[config.mk]
export PLATFORM = ihp-sg13g2
export DESIGN_NAME = ahsqr_pipe
export DESIGN_NICKNAME = d
export VERILOG_FILES = /design/src/rtl/ahsqr_pkg.sv /design/src/rtl/ahsqr_stage.sv /design/src/rtl/ahsqr_pipe.sv
export SDC_FILE = /design/constraint.sdc
export NUM_CORES = 1
export LEC_CHECK = 0
export BUFFER_PORTS_ARGS = -buffer_cell sg13g2_buf_2
export CORE_AREA = 18 18 160 163
export DETAILED_ROUTE_END_ITERATION = 12
export DIE_AREA = 0 0 178 181
export GPL_TIMING_DRIVEN = 0
export PLACE_DENSITY_LB_ADDON = 0.15
export SLEW_MARGIN = 25
export SYNTH_ARGS = -nofsm -noshare
export SYNTH_HDL_FRONTEND = slang
export SYNTH_SLANG_ARGS = --single-unit
[constraint.sdc]
create_clock -name clk -period 1.7 [get_ports clk]
set_input_delay 0.34 -clock clk [delete_from_list [all_inputs] [get_ports clk]]
set_output_delay 0.34 -clock clk [all_outputs]
set_load 0.05 [all_outputs]
[src/rtl/ahsqr_pkg.sv]
// Shared parameters, elaboration helpers and reference model for the AHSQR pipelined root.
package ahsqr_pkg;

   typedef struct packed {
      logic [31:0] root;
      logic [31:0] rem;
   } ahsqr_res_t;

   function automatic int unsigned ahsqr_out_w(input int unsigned in_w);
      return in_w / 2;
   endfunction

   function automatic int unsigned ahsqr_stages(input int unsigned in_w, input int unsigned k);
      return in_w / 2 - k / 2;
   endfunction

   // Midpoint of the dropped root bits; recentres the truncation error.
   function automatic int unsigned ahsqr_comp(input int unsigned k);
      return (k > 0) ? (32'd1 << (k / 2 - 1)) : 32'd0;
   endfunction

   function automatic bit ahsqr_params_ok(input int unsigned in_w, input int unsigned k);
      return (in_w % 2 == 0) && (in_w >= 4) && (k % 2 == 0) && (k + 2 <= in_w);
   endfunction

   // Behavioural reference: bitwise search for floor(sqrt(R >> K)).
   function automatic ahsqr_res_t ahsqr_model(input logic [63:0] r, input int unsigned k);
      logic [63:0] t;
      logic [63:0] q;
      logic [63:0] c;
      ahsqr_res_t  res;
      t = r >> k;
      q = '0;
      for (int b = 31; b >= 0; b--) begin
         c = q | (64'd1 << b);
         if (c * c <= t) q = c;
      end
      res.rem  = 32'(t - q * q);
      res.root = 32'((q << (k / 2)) | 64'(ahsqr_comp(k)));
      return res;
   endfunction

endpackage

[src/rtl/ahsqr_stage.sv]
// One non-restoring square-root digit step: consumes two radicand bits, yields one root bit.
module ahsqr_stage #(
   parameter int unsigned S = 6
) (
   input  logic [S+1:0] rem,
   input  logic [S-1:0] root,
   input  logic [1:0]   bits,
   output logic [S+1:0] rem_nxt,
   output logic [S-1:0] root_nxt
);
   localparam int unsigned RW = S + 2;

   logic [RW-1:0] shifted;

   // Width RW keeps one spare sign bit; wraparound arithmetic is exact within that range.
   always_comb begin
      shifted = {rem[RW-3:0], bits};
      if (rem[RW-1]) begin
         rem_nxt = shifted + {root, 2'b11};
      end else begin
         rem_nxt = shifted - {root, 2'b01};
      end
      root_nxt = S'({root, ~rem_nxt[RW-1]});
   end

endmodule

[src/rtl/ahsqr_pipe.sv]
// Pipelined approximate square root with valid/ready back-pressure and a sideband tag.
// Define AHSQR_REM_EN to compile in the corrected remainder output out_rem.
module ahsqr_pipe
   import ahsqr_pkg::*;
#(
   parameter int unsigned IN_W  = 16,
   parameter int unsigned K     = 4,
   parameter int unsigned TAG_W = 4
) (
   input  logic                   clk,
   input  logic                   rst_n,
   input  logic                   in_valid,
   output logic                   in_ready,
   input  logic [IN_W-1:0]        in_r,
   input  logic [TAG_W-1:0]       in_tag,
   output logic                   out_valid,
   input  logic                   out_ready,
   output logic [IN_W/2-1:0]      out_root,
   output logic [TAG_W-1:0]       out_tag
`ifdef AHSQR_REM_EN
   ,
   output logic [IN_W/2-K/2:0]    out_rem
`endif
);
   localparam int unsigned OUT_W = ahsqr_out_w(IN_W);
   localparam int unsigned S     = ahsqr_stages(IN_W, K);
   localparam int unsigned RW    = S + 2;
   localparam int unsigned TW    = 2 * S;
   localparam logic [OUT_W-1:0] COMP = OUT_W'(ahsqr_comp(K));

   if (!ahsqr_params_ok(IN_W, K) || TAG_W < 1) begin : g_param_err
      $error("ahsqr_pipe: illegal IN_W/K/TAG_W combination");
   end

   logic                adv;
   logic [S:0]          vld_q;
   logic [TAG_W-1:0]    tag_q  [S+1];
   logic [TW-1:0]       opnd_q [S];
   logic [RW-1:0]       rem_q  [S];
   logic [S-1:0]        root_q [S];
   logic [OUT_W-1:0]    out_root_q;
   logic [RW-1:0]       st_rem [S];
   logic [RW-1:0]       rem_d  [S];
   logic [S-1:0]        root_d [S];

   assign adv      = !out_valid || out_ready;
   assign in_ready = adv;

   for (genvar i = 0; i < S; i++) begin : g_stage
      logic [RW-1:0] rem_in;
      logic [S-1:0]  root_in;
      if (i == 0) begin : g_first
         assign rem_in  = '0;
         assign root_in = '0;
      end else begin : g_next
         assign rem_in  = rem_q[i-1];
         assign root_in = root_q[i-1];
      end
      ahsqr_stage #(
         .S (S)
      ) u_stage (
         .rem      (rem_in),
         .root     (root_in),
         .bits     (opnd_q[i][TW-1-2*i -: 2]),
         .rem_nxt  (st_rem[i]),
         .root_nxt (root_d[i])
      );
   end

   // A negative final remainder means the last trial overshot by 2q+1.
   always_comb begin
      for (int unsigned j = 0; j < S; j++) rem_d[j] = st_rem[j];
`ifdef AHSQR_REM_EN
      if (st_rem[S-1][RW-1]) begin
         rem_d[S-1] = st_rem[S-1] + RW'({root_d[S-1], 1'b1});
      end
`endif
   end

   always_ff @(posedge clk or negedge rst_n) begin
      if (!rst_n) begin
         vld_q      <= '0;
         out_root_q <= '0;
         for (int unsigned j = 0; j <= S; j++) tag_q[j] <= '0;
         for (int unsigned j = 0; j < S; j++) begin
            opnd_q[j] <= '0;
            rem_q[j]  <= '0;
            root_q[j] <= '0;
         end
      end else if (adv) begin
         vld_q     <= {vld_q[S-1:0], in_valid};
         tag_q[0]  <= in_tag;
         opnd_q[0] <= in_r[IN_W-1:K];
         for (int unsigned j = 1; j <= S; j++) tag_q[j] <= tag_q[j-1];
         for (int unsigned j = 1; j < S; j++) opnd_q[j] <= opnd_q[j-1];
         for (int unsigned j = 0; j < S; j++) begin
            rem_q[j]  <= rem_d[j];
            root_q[j] <= root_d[j];
         end
         out_root_q <= (OUT_W'(root_d[S-1]) << (K / 2)) | COMP;
      end
   end

   assign out_valid = vld_q[S];
   assign out_tag   = tag_q[S];
   assign out_root  = out_root_q;
`ifdef AHSQR_REM_EN
   assign out_rem   = rem_q[S-1][S:0];
`endif

endmodule

==> flow_summary_export.csv <==
group,metric,value,unit
flow_run,drv_cap,0,
routing,drt-total-wl,17700,um
critical_path,reg2reg_to,"g_stage[5].rem_in[7]",
pwr,leakagePower,0.573,uW
timing,finalSetupViolations,0,
finish,final_cell_mix,"dfrbpq_1, mux2_1, buf_1",
global_routing,grt_pass1_vias,4241,
yosys,synth_area_leaders,"dfrbpq_1, mux2_1, xnor2_1, a21oi_1, o21ai_1",
yosys,synthMuxAreaShare,14.6,%
placement,portBuffers,32,
yosys,ys_types,35,
worst_hold_path,holdCritPathClass,"input port to flop",
finish,finalInstanceArea,13000,um2
yosys,synthCells,517,
routing,drt-pass1-iter-count,4,
routing,drt_iter0_markers,189,
floorplanning,num_rows,38,
critical_path,reg2reg_slack,0.13,ns
timing,slew_headroom,88.4,%
global_routing,overflow,0,
floorplanning,io_pins,38,
placement,routabilityCongestion,0.462,
global_routing,grt_usage,7.72,%
run_status,violations,"fanout limit",
cts,cts.root.buffer_cell,"buf_8",
routing,route.detailed.drc,0,
pwr,powerDensity,1120,nW/um2
cts,cts_tree,"done",
routing,via_count,4070,
timing,fin_crit_sh,92.5,%
finish,final_nets,669,
routing,wl_per_cell,27.6,um
floorplanning,die_w,178,um
yosys,synth-simple-area-share,9.86,%
cts,htree_num_levels,5,
yosys,synth.avg_cell_area,20.9,um2
cts,cts.reportedPaths.clkPinSlew,0.03,ns
yosys,synth_comb_area_leader,"multiplexers",
yosys,yosys.area.top_type,"dfrbpq_1",
global_routing,grt_max_degree,17,
cts,cts_sinks,128,
placement,dp_hpwl,12900,um
timing,slew_violations,0,
floorplanning,core,20300,um2
critical_path,crit_type,"flop to flop",
timing,finalClockSkew,0.00698,ns
critical_path,crit_fanout,8,
critical_path,cp.required,1.95,ns
yosys,synth-compound-area-share,8.20,%
floorplanning,start_util,53.2,%
finish,fillers,945,
timing,hold_violations,0,
pwr,peakVddDrop,13300,uV
yosys,syn_nets,541,
finish,syn2layout_area_growth,19.8,%
cts,clockBufferDepth,3,
floorplanning,fp.dieH,181,um
pwr,swShare,25.1,%
routing,wl_metal4,367,um
pwr,clock_power_share,26.6,%
placement,place_inst,595,
finish,diodes,0,
routing,metal3WireLength,8170,um
run_status,status,"complete, but fails checks",
placement,placed_area,11400,um2
pwr,internal_power,10900,uW
yosys,synth_xor_area_share,5.10,%
yosys,synth_seq_area_share,57.9,%
timing,tightest_slew,0.291,ns
global_routing,antenna_found_initial,0,
yosys,synth.cell_area,10800,um2
cts,hold_buffers,0,
finish,layout-drive-gt1-share,15.4,%
critical_path,end_kind,"flop",
finish,final_cells,643,
critical_path,crit_start,"opnd_q[14]",
timing,fin_crit,1.57,ns
timing,drv_fanout,1,
cts,cts_buffers,49,
routing,routed_via_density,6.33,
pwr,seqPwrFrac,45.3,%
worst_hold_path,hp-start,"in_r[6]",
critical_path,reg2reg_depth,8,
pwr,power_switching,3650,uW
critical_path,start_kind,"flop",
global_routing,grt_pass1_wl,28400,um
pwr,pwr-share-comb,28.1,%
cts,clk_latency,0.37,ns
floorplanning,tapCellCount,0,
routing,ant_nets,0,
critical_path,crit_end,"g_stage[5].rem_in[7]",
finish,fin_util,63.8,%
routing,drt-metal2-wl,9180,um
yosys,synth_seq_cells,128,
yosys,yosys_warnings,1,
timing,rsz0062_at_grt,"false",
floorplanning,dieArea,32200,um2
timing,tns,0,ns
yosys,synth_top_area_share,57.9,%
finish,final_common_cell,"dfrbpq_1",
critical_path,r2r-start,"opnd_q[14]",
critical_path,worstPathArrival,1.82,ns
timing,max_freq,636,MHz
==> cell families after synthesis <==
kind of cell,Yosys count
other,1
multiplexers,87
flip-flops,128
buffers and inverters,55
AND/OR/NAND/NOR,120
XOR/XNOR,38
AO/OA/AOI/OAI,88
==> routing by layer <==
| metal | part of all wire [%] | global-route usage (%) |
|---|---|---|
| Metal5 | 0 | 0 |
| Metal2 | 52 | 18.5 |
| Metal3 | 46 | 12.9 |
| Metal4 | 2.1 | 0.0274 |
==> how the worst min path moves through the flow <==
stage,slack (ns),end,cells past startpoint
after global placement,0.27,out_root[2],2
final,0.16,opnd_q[62],2
after floorplan,0.26,vld_q[6],1
after CTS,0.14,tag_q[27],2
after detailed placement,0.27,out_root[1],1
after global routing,0.13,opnd_q[62],2
==> cell usage after synthesis, drive strengths merged <==
master and n:
xnor2 24, a21oi 36, xor2 14, nand3 1
a221oi 9, tielo 1, nand4 1, nor2 34
a21o 9, and3 4, dfrbpq 128, nor4 4
buf 37, or4 3, nand3b 2, o21ai 34
nor3 13, nand2 22, mux2 87, and4 4
nor2b 8, or2 4, inv 18, or3 2
and2 6, nand2b 12
==> metrics by stage <==
stage | power [uW] | worst slack [ns] | hold slack [ns]
final | 14500 | 0.128 | 0.163
after global routing | 15300 | 0.00115 | 0.129
after CTS | 14600 | 0.0499 | 0.142
after detailed placement | 10700 | -0.0917 | 0.273
after global placement | 10400 | -0.425 | 0.272
after floorplan | 9700 | 0.325 | 0.263
==> state kept, by name, summed over array words and instances, names as in the netlist <==
name             count
opnd_q              42
g_stage.rem_in      29
tag_q               24
g_stage.root_in     15
out_root             7
vld_q                7
out_tag              4
==> area by class of cell <==
type	instances	area [um2]	area share [%]
Multi-Input combinational cell	333	4090	31.5
Timing Repair Buffer	78	648	5.00
Inverter	18	105	0.812
Sequential cell	128	6270	48.4
Clock buffer	49	1500	11.6
Tie cell	1	7.26	0.0560
Buffer	36	347	2.67
==> what timing repair did <==
action | in CTS | in global routing
resized for setup | 5 | 1
setup buffers | 0 | 0
endpoints found under the setup margin | 1 | 8
==> power by group through the flow <==
stage	clock (uW)	sequential, uW	combinational (uW)
after floorplan	0	6580	3120
after global placement	0	6600	3830
after detailed placement	0	6630	4060
after CTS	3910	6600	4100
after global routing	4070	6700	4500
final	3870	6590	4080
==> critical path: stages (launching register included) <==
cell and delay [ns]:
dfrbpq_1 0.22, nor3_1 0.21, a21o_2 0.14, buf_8 0.07, buf_1 0.16, a21oi_2 0.10, or4_1 0.23, a221oi_1 0.19
or4_1 0.14
(Power assumes the default switching activity.)
